==> src/rtl/uart_rx_fifo_pkg.sv <==
// Shared definitions for the UART receive buffer: peripheral slot offsets,
// status bit layout and the capture FSM state type.
package uart_rx_fifo_pkg;

  localparam logic [3:0] SLOT_DATA   = 4'h4;
  localparam logic [3:0] SLOT_STATUS = 4'h5;
  localparam logic [3:0] SLOT_CFG    = 4'hB;

  localparam int ST_EMPTY_BIT = 0;
  localparam int ST_FULL_BIT  = 1;
  localparam int ST_IRQ_BIT   = 2;
  localparam int ST_COUNT_LSB = 4;

  typedef enum logic {
    CAP_IDLE = 1'b0,
    CAP_WAIT = 1'b1
  } cap_state_t;

  // Builds the status slot word seen by the CPU read mux
  function automatic logic [7:0] pack_status(input logic [3:0] cnt,
                                             input logic       emp,
                                             input logic       ful,
                                             input logic       irq);
    logic [7:0] word;
    word                                = 8'h00;
    word[ST_EMPTY_BIT]                  = emp;
    word[ST_FULL_BIT]                   = ful;
    word[ST_IRQ_BIT]                    = irq;
    word[ST_COUNT_LSB+3:ST_COUNT_LSB]   = cnt;
    return word;
  endfunction

endpackage

==> src/rtl/uart_rx_fifo_byte_fifo.sv <==
// First-word-fall-through byte FIFO with an explicitly tracked fill count.
// Push into a full FIFO and pop from an empty one are ignored; flush wins over both.
module byte_fifo
  import uart_rx_fifo_pkg::*;
#(
  parameter  int DEPTH = 8,
  localparam int AW    = $clog2(DEPTH),
  localparam int CW    = AW + 1
) (
  input  logic          clk,
  input  logic          rst,
  input  logic          push,
  input  logic          pop,
  input  logic          flush,
  input  logic [7:0]    wr_data,
  output logic [7:0]    rd_data,
  output logic [CW-1:0] count,
  output logic [CW-1:0] count_nxt,
  output logic          empty,
  output logic          full
);

  logic [7:0]    mem_r [DEPTH];
  logic [AW-1:0] wr_ptr_r;
  logic [AW-1:0] rd_ptr_r;
  logic [CW-1:0] count_r;
  logic [CW-1:0] count_nxt_s;
  logic          empty_r;
  logic          full_r;
  logic          push_ok_s;
  logic          pop_ok_s;

  // Qualified push/pop and next fill count
  always_comb begin
    push_ok_s = push && !full_r && !flush;
    pop_ok_s  = pop && !empty_r && !flush;
    if (flush) begin
      count_nxt_s = {CW{1'b0}};
    end else begin
      case ({push_ok_s, pop_ok_s})
        2'b10:   count_nxt_s = count_r + CW'(1);
        2'b01:   count_nxt_s = count_r - CW'(1);
        default: count_nxt_s = count_r;
      endcase
    end
  end

  // Pointer, count and flag registers
  always_ff @(posedge clk or posedge rst) begin
    if (rst) begin
      wr_ptr_r <= {AW{1'b0}};
      rd_ptr_r <= {AW{1'b0}};
      count_r  <= {CW{1'b0}};
      empty_r  <= 1'b1;
      full_r   <= 1'b0;
    end else begin
      if (flush) begin
        wr_ptr_r <= {AW{1'b0}};
        rd_ptr_r <= {AW{1'b0}};
      end else begin
        if (push_ok_s) wr_ptr_r <= wr_ptr_r + AW'(1);
        else           wr_ptr_r <= wr_ptr_r;
        if (pop_ok_s)  rd_ptr_r <= rd_ptr_r + AW'(1);
        else           rd_ptr_r <= rd_ptr_r;
      end
      count_r <= count_nxt_s;
      empty_r <= (count_nxt_s == {CW{1'b0}});
      full_r  <= (count_nxt_s == CW'(DEPTH));
    end
  end

  // Storage array; contents need no reset since count gates visibility
  always_ff @(posedge clk) begin
    if (push_ok_s) mem_r[wr_ptr_r] <= wr_data;
  end

  assign rd_data   = empty_r ? 8'h00 : mem_r[rd_ptr_r];
  assign count     = count_r;
  assign count_nxt = count_nxt_s;
  assign empty     = empty_r;
  assign full      = full_r;

endmodule

==> src/rtl/uart_rx_fifo.sv <==
// UART receive buffer: captures one byte per uart_rx valid assertion into byte_fifo
// and raises a level irq at a fill threshold. UART_RX_FIFO_THRESH_EN adds a programmable threshold.
module uart_rx_fifo
  import uart_rx_fifo_pkg::*;
#(
  parameter  int DEPTH     = 8,
  parameter  int THRESHOLD = 1,
  localparam int CW        = $clog2(DEPTH) + 1
) (
  input  logic          clk,
  input  logic          rst,
`ifdef UART_RX_FIFO_THRESH_EN
  input  logic          set_thresh,
  input  logic [CW-1:0] thresh_in,
`endif
  input  logic          in_valid,
  input  logic [7:0]    in_data,
  output logic          in_ack,
  input  logic          rd_pop,
  output logic [7:0]    rd_data,
  input  logic          flush,
  output logic [CW-1:0] count,
  output logic          empty,
  output logic          full,
  output logic          irq
);

  cap_state_t    state_r;
  cap_state_t    state_nxt_s;
  logic          push_s;
  logic          in_ack_r;
  logic          irq_r;
  logic [CW-1:0] count_nxt_s;
  logic [CW-1:0] thresh_nxt_s;

  byte_fifo #(.DEPTH(DEPTH)) u_fifo (
    .clk       (clk),
    .rst       (rst),
    .push      (push_s),
    .pop       (rd_pop),
    .flush     (flush),
    .wr_data   (in_data),
    .rd_data   (rd_data),
    .count     (count),
    .count_nxt (count_nxt_s),
    .empty     (empty),
    .full      (full)
  );

  // Capture state register
  always_ff @(posedge clk or posedge rst) begin
    if (rst) state_r <= CAP_IDLE;
    else     state_r <= state_nxt_s;
  end

  // Capture next state; WAIT holds off until uart_rx drops valid
  always_comb begin
    state_nxt_s = state_r;
    push_s      = 1'b0;
    if (flush) begin
      state_nxt_s = in_valid ? CAP_WAIT : CAP_IDLE;
    end else begin
      case (state_r)
        CAP_IDLE: begin
          if (in_valid && !full) begin
            push_s      = 1'b1;
            state_nxt_s = CAP_WAIT;
          end else begin
            state_nxt_s = CAP_IDLE;
          end
        end
        CAP_WAIT: begin
          if (!in_valid) state_nxt_s = CAP_IDLE;
          else           state_nxt_s = CAP_WAIT;
        end
        default: state_nxt_s = CAP_IDLE;
      endcase
    end
  end

`ifdef UART_RX_FIFO_THRESH_EN
  logic [CW-1:0] thresh_r;

  function automatic logic [CW-1:0] clamp_thresh(input logic [CW-1:0] val);
    if (val == {CW{1'b0}})   return CW'(1);
    else if (val > CW'(DEPTH)) return CW'(DEPTH);
    else                     return val;
  endfunction

  // Next threshold value from a software load
  always_comb begin
    if (set_thresh) thresh_nxt_s = clamp_thresh(thresh_in);
    else            thresh_nxt_s = thresh_r;
  end

  // Programmable threshold register
  always_ff @(posedge clk or posedge rst) begin
    if (rst) thresh_r <= CW'(THRESHOLD);
    else     thresh_r <= thresh_nxt_s;
  end
`else
  assign thresh_nxt_s = CW'(THRESHOLD);
`endif

  // Handshake pulse and irq, both tracking the next-state fill count
  always_ff @(posedge clk or posedge rst) begin
    if (rst) begin
      in_ack_r <= 1'b0;
      irq_r    <= 1'b0;
    end else begin
      in_ack_r <= push_s;
      irq_r    <= (count_nxt_s >= thresh_nxt_s);
    end
  end

  assign in_ack = in_ack_r;
  assign irq    = irq_r;

endmodule
==> config.mk <==
export PLATFORM = asap7
export DESIGN_NAME = uart_rx_fifo
export DESIGN_NICKNAME = d
export VERILOG_FILES = /design/src/rtl/uart_rx_fifo_pkg.sv /design/src/rtl/uart_rx_fifo_byte_fifo.sv /design/src/rtl/uart_rx_fifo.sv
export SDC_FILE = /design/constraint.sdc
export NUM_CORES = 1
export LEC_CHECK = 0
export ABC_AREA = 1
export BUFFER_PORTS_ARGS = -buffer_cell BUFx4_ASAP7_75t_R
export CORE_AREA = 1.5 1.5 15.3 15.5
export CORNER = BC
export DETAILED_ROUTE_END_ITERATION = 8
export DIE_AREA = 0 0 16.8 17
export PLACE_DENSITY = 0.49
export SLEW_MARGIN = 20
export SYNTH_ARGS = -nofsm -noshare
export SYNTH_HDL_FRONTEND = slang
export SYNTH_HIERARCHICAL = 1
export SYNTH_MINIMUM_KEEP_SIZE = 0
export SYNTH_SLANG_ARGS = --single-unit
==> constraint.sdc <==
# times in ps, capacitances in fF
create_clock -name clk -period 580 [get_ports clk]
set_clock_uncertainty 20 [all_clocks]
set_input_delay 145 -clock clk [delete_from_list [all_inputs] [get_ports clk]]
set_output_delay 145 -clock clk [all_outputs]
set_load 2 [all_outputs]
Word-level counts from Yosys, hierarchy flattened
Memories as Yosys holds them, arrays and structs flattened.
Index checks and enable logic that the tools add are counted.
{"block": "totals", "register_bits": 15, "ramBits": 64, "word_cells": 44, "memories": 1}
{"name": "u_fifo.mem_r", "words": 8, "word_bits": 8, "read_ports": 1, "rd_ports_with_merged_regs": 0, "wr": 1, "line_no": "uart_rx_fifo_byte_fifo.sv:23", "text": "logic [7:0] mem_r [DEPTH];"}
{"block": "classes", "n_addsub": 4, "n_lt_le_gt_ge": 1, "eq_ne": 3, "n_mux": 15, "bitwise_logic": 1, "n_reduce_logical": 11}
{"op": "3-bit 2-to-1 mux", "count": 4}
{"op": "8-bit 2-to-1 mux", "count": 1}
{"op": "4-bit one-hot mux with 2 select lines", "count": 1}
{"op": "1-bit 2-to-1 mux", "count": 7}
{"op": "3-bit by 1-bit adder with 3-bit output (second input constant)", "count": 2}
{"op": "1-bit logical AND", "count": 5}
{"op": "4-bit by 1-bit adder with 4-bit output (second input constant)", "count": 1}
{"op": "4-bit == test (second input constant)", "count": 1}
{"op": "4-bit by 1-bit greater-or-equal comparator with 1-bit output (second input constant)", "count": 1}
{"op": "4-bit logical NOT", "count": 1}
{"op": "4-bit 2-to-1 mux", "count": 1}
{"op": "2-bit nonzero test", "count": 2}
{"op": "4-bit by 1-bit subtractor with 4-bit output (second input constant)", "count": 1}
{"op": "1-bit logical NOT", "count": 3}
{"op": "2-bit by 1-bit == test with 1-bit output (second input constant)", "count": 1}
{"op": "2-bit == test (second input constant)", "count": 1}
{"op": "1-bit one-hot mux with 2 select lines", "count": 1}
{"op": "1-bit inverter", "count": 1}

Depth between registers and ports, before layout
Gate-level depths: netlist of run 1.
{"block": "depth", "depth_word": 11, "depth_mapped": 12, "depth_no_buf": 12}

Hierarchy
Netlist of run 1, hierarchy kept.
{"mod": "byte_fifo", "n_inst": 1, "cells_each": 406, "area_per_inst_um2": 54.063, "seq_area_each_um2": 23.211}
{"mod": "uart_rx_fifo", "n_inst": 1, "cells_each": 16, "area_per_inst_um2": 2.172, "seq_area_each_um2": 1.137}

Least setup slack after synthesis of run 1
OpenSTA, ideal clock, no wires.
{"block": "synth_path", "path_type": "input -> register", "startpoint": "input in_valid", "endpoint": "register irq_r, in the netlist irq", "setup_time_ps": 15.0, "arrival_ps": 322.4, "required_ps": 545.0, "slack_ps": 222.5, "stages": 11, "cell_sequence": "NAND2x1 NOR3x1 AOI21x1 NAND2x2 FAx1 INVx1 AOI21x1 NOR3x1 NOR2x1 NOR2x1 NAND2x1"}
{"block": "synth_via", "elab_chain_cells": 10}
{"item": "start: declaration", "line_no": "uart_rx_fifo.sv:16", "text": "input logic in_valid,"}
{"item": "1-bit logical AND *", "line_no": "uart_rx_fifo.sv:65", "text": "if (in_valid && !full) begin"}
{"item": "1-bit 2-to-1 mux *", "line_no": "uart_rx_fifo.sv:65"}
{"item": "1-bit 2-to-1 mux *", "line_no": "uart_rx_fifo.sv:63", "text": "case (state_r)"}
{"item": "1-bit 2-to-1 mux *", "line_no": "uart_rx_fifo.sv:60", "text": "if (flush) begin"}
{"item": "named net push_s", "line_no": "uart_rx_fifo.sv:30", "text": "logic push_s;"}
{"item": "1-bit logical AND * (2 in series)", "line_no": "uart_rx_fifo_byte_fifo.sv:35", "text": "push_ok_s = push && !full_r && !flush;"}
{"item": "2-bit by 1-bit == test with 1-bit output or 2-bit == test (tied branches)", "line_no": "uart_rx_fifo_byte_fifo.sv:40", "text": "case ({push_ok_s, pop_ok_s})"}
{"item": "4-bit one-hot mux with 2 select lines *", "line_no": "uart_rx_fifo_byte_fifo.sv:40"}
{"item": "4-bit 2-to-1 mux *", "line_no": "uart_rx_fifo_byte_fifo.sv:37", "text": "if (flush) begin"}
{"item": "named net count_nxt_s[2]", "line_no": "uart_rx_fifo.sv:33", "text": "logic [CW-1:0] count_nxt_s;"}
{"item": "4-bit by 1-bit greater-or-equal comparator with 1-bit output *", "line_no": "uart_rx_fifo.sv:112", "text": "irq_r <= (count_nxt_s >= thresh_nxt_s);"}
{"item": "end signal: assignment", "line_no": "uart_rx_fifo.sv:112"}
{"item": "end: declaration", "line_no": "uart_rx_fifo.sv:32", "text": "logic irq_r;"}
The timed path passes the listed nets; every way through them passes the cells marked *.
A chain may end at the register's enable or synchronous reset.

Worst setup path in the final report of run 1
{"block": "layout_path", "startpoint": "register u_fifo.rd_ptr_r[1]", "endpoint": "output rd_data[2]"}
{"block": "layout_via", "elab_chain_cells": 2}
{"item": "start: declaration", "line_no": "uart_rx_fifo_byte_fifo.sv:25", "text": "logic [AW-1:0] rd_ptr_r;"}
{"item": "start signal: assignment", "line_no": "uart_rx_fifo_byte_fifo.sv:52", "text": "rd_ptr_r <= {AW{1'b0}};"}
{"item": "start signal: assignment", "line_no": "uart_rx_fifo_byte_fifo.sv:59", "text": "rd_ptr_r <= {AW{1'b0}};"}
{"item": "start signal: assignment", "line_no": "uart_rx_fifo_byte_fifo.sv:63", "text": "if (pop_ok_s) rd_ptr_r <= rd_ptr_r + AW'(1);"}
{"item": "memory read 8 x 8 bit"}
{"item": "8-bit 2-to-1 mux", "line_no": "uart_rx_fifo_byte_fifo.sv:77", "text": "assign rd_data = empty_r ? 8'h00 : mem_r[rd_ptr_r];"}
{"item": "end: declaration", "line_no": "uart_rx_fifo.sv:20", "text": "output logic [7:0] rd_data,"}
Every way passes these cells.

==> results.cfg, run 1 <==
[timing]
rsz0062_at_grt = false
setup_viol = 0
slew_violations = 0
max_slew_margin_pct = 45.3
finalCritPeriodShare_pct = 80.2
fin_crit_ps = 465
worst_slew_pin_slew_ps = 175
tns_ps = 0
hold_viol_final = 0
clock.fmax_ghz = 2.15

[placement]
hpwl_um = 810
dpl_cell_area_um2 = 59.5
place_congestion = 0.539
portBuffers = 28

[final_layout]
final_layout_size_suffix_gt1_share_pct = 15.6
area_growth_pct = 8.79
layout_common_cells = AO21x1 (136), NOR2x1 (69), DFFHQNx1 (64)
nNetsFinal = 461
fin_area_um2 = 61.2
n_fill_cell = 917
antenna_cells = 0
final_common_cell = AO21x1

[yosys]
ys_types = 29
yosys_warnings = 33
synth.avg_cell_area_um2 = 0.133
synth-seq-cells = 79
ys_async_sr_fraction_pct = 19.0
ys.flop_type = DFFHQNx1
synthCells = 422
ys_seq_area_share_pct = 43.3
synth_area_um2 = 56.2

[critical_path]
path_max_fanout = 20
crit_path_frequent_cell = AO21x1
crit_path_start_kind = flop
r2r_cells = 11
cp-end-kind = output port
cp_cell_sequence = INVx1, AO21x1, AO21x1, AO21x1, AOI21x1, BUFx4
critical_path.max_stage_delay_ps = 88
criticalPathCategory = flop to output port
cp_slowest_cell = DFFASRHQNx1
cp.required_ps = 415
arrival_ps = 300

[global_route]
grt_pass1_vias = 3283
track_usage_pct = 5.10
overflow = 0
grt_first_pass_wirelength_um = 1810
grt_max_degree = 37

[drt]
drt_iter0_drc = 76
vias_per_cell = 6.41
antenna_left = 0
drt_first_pass_iters = 4
drc_errors = 0
wl_per_cell_um = 2.12
finalWirelength_um = 1170
vias = 3536

[clock_network]
clk_latency_ps = 47
clk_pin_slew_ps = 19
clockRootBuffer = BUFx4
cts.repair.resized = 0
ctsHoldBuffers = 0
numCtsBuffers = 9
cts_tree = built
h-tree-depth = 3
clk_path_buf_depth = 2
cts_sinks = 79
post-cts-setup-buffers = 0

[worst_hold_path]
hp-class = flop to flop
hold_depth = 2

[status]
status = finished, final reports clean

[power_and_ir_drop]
finalPower_uw = 516
powerDensity_nw_per_um2 = 8430
p_leak_nw = 35.0
ir_worst_vdd_mv = 1.41

[die]
row_count = 51
die_h_um = 17
dieArea_um2 = 286
die_w_um = 16.8
io_pins = 29
initial_core_util_pct = 29.7
core_area_um2 = 190

[flow_run]
cap_violations = 0
-- power breakdown --
part	total [mW]	internal [mW]	switching (mW)
combinational	0.139	0.0693	0.0701
sequential	0.238	0.221	0.0165
clock	0.138	0.0666	0.0718
-- registers in the layout, summed over array words and instances (netlist names) --
signal	flops
u_fifo/full	1
u_fifo/rd_ptr_r	3
u_fifo/wr_ptr_r	3
in_ack	1
u_fifo/empty	1
u_fifo/count	4
irq	1
u_fifo/mem_r	64
state_r	1
-- per-stage QoR --
stage                     hold slack [ps]  cells  setup slack [ps]  util [%]
after detailed placement             24.2    538               169      31.4
after floorplan                      23.3    435               223         -
after global placement               24.6    538               173      31.4
after CTS                            24.8    552               117      32.3
final                                24.9    552               115      32.3
after global routing                 26.3    552               104      32.3
-- cell usage after synthesis, types with 2 or more instances --
| cell type | n | area share [%] |
|---|---|---|
| AO21x1 | 136 | 21 |
| NOR2x2 | 3 | 0.78 |
| AOI21x1 | 14 | 2.9 |
| AO21x2 | 4 | 0.73 |
| NAND3x1 | 4 | 1.1 |
| DFFHQNx1 | 64 | 33 |
| OA21x2 | 10 | 1.8 |
| NOR2x1 | 69 | 11 |
| AND3x1 | 9 | 1.4 |
| NAND2x2 | 3 | 0.78 |
| BUFx6f | 8 | 2.1 |
| BUFx2 | 15 | 1.9 |
| NOR3x1 | 4 | 1.1 |
| BUFx12f | 3 | 1.4 |
| OAI21x1 | 6 | 1.2 |
| INVx1 | 22 | 1.7 |
| DFFASRHQNx1 | 15 | 10 |
| AND2x2 | 2 | 0.31 |
| TIEHIx1 | 2 | 0.16 |
| BUFx3 | 2 | 0.31 |
| NAND2x1 | 19 | 3.0 |
-- cells by family (layout without fill, tap and decap cells) --
group           count (synthesis)  in the layout  synth area share [%]
buf+inv                        53             68                  7.93
other cells                     2             15                 0.156
compound gates                171            171                  28.1
fa+ha+maj                       1              1                 0.363
flops                          79             79                  43.3
simple gates                  116            116                  20.2
-- worst max-delay path: cells and delay by family (launching register included) --
family                 cells  cell delay, ps
buffers and inverters      2              87
AOI/OAI and AO/OA          4              71
DFF                        1              88
-- routing by layer --
layer  global-route usage, %  up-vias  routed length, um
M1                         -     1437                  -
M2                      12.4     1945                531
M3                      9.48      139                543
M4                      1.97       15                 77
M5                      1.12        0                 20
M6                         0        0                  0
M7                         0        -                  0
-- layout make-up --
type / instances / area [um2] / share of cell area, %
multi-input cells: 288 / 27.3 / 44.7
tie cells: 15 / 0.656 / 1.07
clock buffers: 12 / 1.50 / 2.45
flip-flops and latches: 79 / 24.3 / 39.8
repair buffers: 29 / 2.95 / 4.81
well taps: 102 / 2.97 / 4.86
inverters: 25 / 1.24 / 2.03
clock inverters: 2 / 0.175 / 0.286
-- final timing paths --
check	endpoint	from	slack (ps)
worst max register to register	irq	u_fifo/full	274
max in group asynchronous	u_fifo/empty	rst	402
worst min register to register	u_fifo/mem_r[7][2]	u_fifo/mem_r[7][2]	25
worst min-delay path	u_fifo/mem_r[7][2]	u_fifo/mem_r[7][2]	25
min in group asynchronous	irq	rst	81
worst max-delay path	rd_data[2]	u_fifo/rd_ptr_r[1]	115
(Power assumes the default switching activity.)
==> run 2, diff against run 1 <==
--- a/config.mk
+++ b/config.mk
@@ -11,7 +11,7 @@
 export CORNER = BC
 export DETAILED_ROUTE_END_ITERATION = 8
 export DIE_AREA = 0 0 16.8 17
-export PLACE_DENSITY = 0.49
+export PLACE_DENSITY = 0.51
 export SLEW_MARGIN = 20
 export SYNTH_ARGS = -nofsm -noshare
 export SYNTH_HDL_FRONTEND = slang
==> constraint.sdc (replaced) <==
# times in ps, capacitances in fF
create_clock -name clk -period 420 [get_ports clk]
set_clock_uncertainty 20 [all_clocks]
set_input_delay 105 -clock clk [delete_from_list [all_inputs] [get_ports clk]]
set_output_delay 105 -clock clk [all_outputs]
set_load 2 [all_outputs]
==> run 2 against run 1 <==
  * Total power increased by 52%
  * Via count increased by 2.1%
  * Final cell count increased by 0.72%
  * Hold slack improved by 0.18 ps
  * Sequential share of layout area decreased by 0.65 points
  * Cell area increased by 1.7%
  * Critical path type unchanged
  * Register-to-register slack got worse by 160 ps
  * Clock-buffer cell count increased by 3
==> results.cfg, run 2 (synthesis results as in run 1) <==
[status]
status = finished, final reports clean

[critical_path]
arrival_ps = 244
path_max_fanout = 26
startpoint = u_fifo/rd_ptr_r[0]
cp-end-kind = output port
criticalPathCategory = flop to output port
crit_path_start_kind = flop
cp.required_ps = 295
r2r-start = u_fifo/full

[global_route]
grt_max_degree = 37
track_usage_pct = 5.08
overflow = 0
grt_pass1_vias = 3386
grt_first_pass_wirelength_um = 1800

[final_layout]
layout_common_cells = AO21x1 (136), NOR2x1 (69), DFFHQNx1 (64)
antenna_cells = 0
nNetsFinal = 463
final_common_cell = AO21x1
area_growth_pct = 10.6
layoutNonFillerInstCount = 556
n_fill_cell = 920
final_layout_size_suffix_gt1_share_pct = 16.3
max_flop_register = u_fifo/mem_r
largest_reg_flops = 64

[clock_network]
ctsHoldBuffers = 0
clk_pin_slew_ps = 19
clk_path_buf_depth = 2
cts_sinks = 79
clk_latency_ps = 47
cts_tree = built
clockRootBuffer = BUFx4
numCtsBuffers = 9
post-cts-setup-buffers = 0
cts.repair.resized = 0
h-tree-depth = 3

[timing]
max_slew_margin_pct = 60.0
fin_crit_ps = 369
setup_ws_ps = 50.7
hold_viol_final = 0
finalCritPeriodShare_pct = 87.9
setup_viol = 0
slew_violations = 0
whs_ps = 25.1
rsz0062_at_grt = false
worst_slew_pin_slew_ps = 128
tns_ps = 0
clock.fmax_ghz = 2.71

[die]
die_h_um = 17
die_w_um = 16.8
io_pins = 29
initial_core_util_pct = 29.7
core_area_um2 = 190
dieArea_um2 = 286
row_count = 51

[drt]
wl_per_cell_um = 2.10
drt_iter0_drc = 63
drt_first_pass_iters = 3
antenna_left = 0
vias = 3611
finalWirelength_um = 1170
vias_per_cell = 6.49
drc_errors = 0

[placement]
dp_cells = 540
pre_cts_ws_ps = 61.3
portBuffers = 28
place_congestion = 0.528
hpwl_um = 764

[flow_run]
cap_violations = 0

[worst_hold_path]
hp-start = u_fifo/mem_r[7][4]
hp-class = flop to flop

[power_and_ir_drop]
ir_worst_vdd_mv = 2.49
p_leak_nw = 36.2
powerDensity_nw_per_um2 = 12600
run 2: cell types whose count changed in the layout (fill, tap and decap cells not counted), sizes merged:
cell / change
BUF: +5
INV: -1
run 2: where the power goes:
group	switching [mW]	internal, mW	total (mW)
sequential	0.0209	0.305	0.326
clock	0.105	0.154	0.259
combinational	0.101	0.0966	0.198
run 2: worst max-delay path: stages (launching register included):
cell and delay, ps:
DFFASRHQNx1 44, INVx1 22, BUFx3 37, AO21x1 24
AO21x1 16, AO21x1 17, AOI21x1 10, BUFx4 23
run 2: final cells by class:
class	instances	area, um2	area share [%]
multi-input cells	288	27.3	44.0
flip-flops and latches	79	24.3	39.1
repair buffers	31	3.12	5.02
well taps	102	2.97	4.78
clock buffers	15	2.41	3.87
inverters	25	1.24	1.99
tie cells	15	0.656	1.05
clock inverters	1	0.117	0.188
run 2: metrics by stage:
step | area, um2 | utilization, % | power, mW
2_1_floorplan | 56.8 | - | 0.488
3_3_place_gp | 59.7 | 31.5 | 0.535
3_5_place_dp | 59.7 | 31.5 | 0.536
4_1_cts | 62.2 | 32.8 | 0.789
5_1_grt | 62.2 | 32.8 | 0.806
6_report | 62.2 | 32.8 | 0.783
run 2: path summary, 6_finish.rpt:
path / endpoint / slack, ps / cells after the start
worst max-delay path: rd_data[2] / 51 / 7
worst min-delay path: u_fifo/mem_r[7][4] / 25 / 2
worst max register to register: irq / 114 / 11
worst min register to register: u_fifo/mem_r[7][4] / 25 / 2
max in group asynchronous: u_fifo/empty / 282 / 2
min in group asynchronous: irq / 40 / 2
run 2: metal layers:
layer	global-route usage [%]	routed length, um	vias to the layer above
M7	0	0	-
M6	0	0	0
M5	1.07	14	0
M4	1.96	68	15
M3	9.45	532	128
M2	12.3	550	2025
M1	-	-	1443
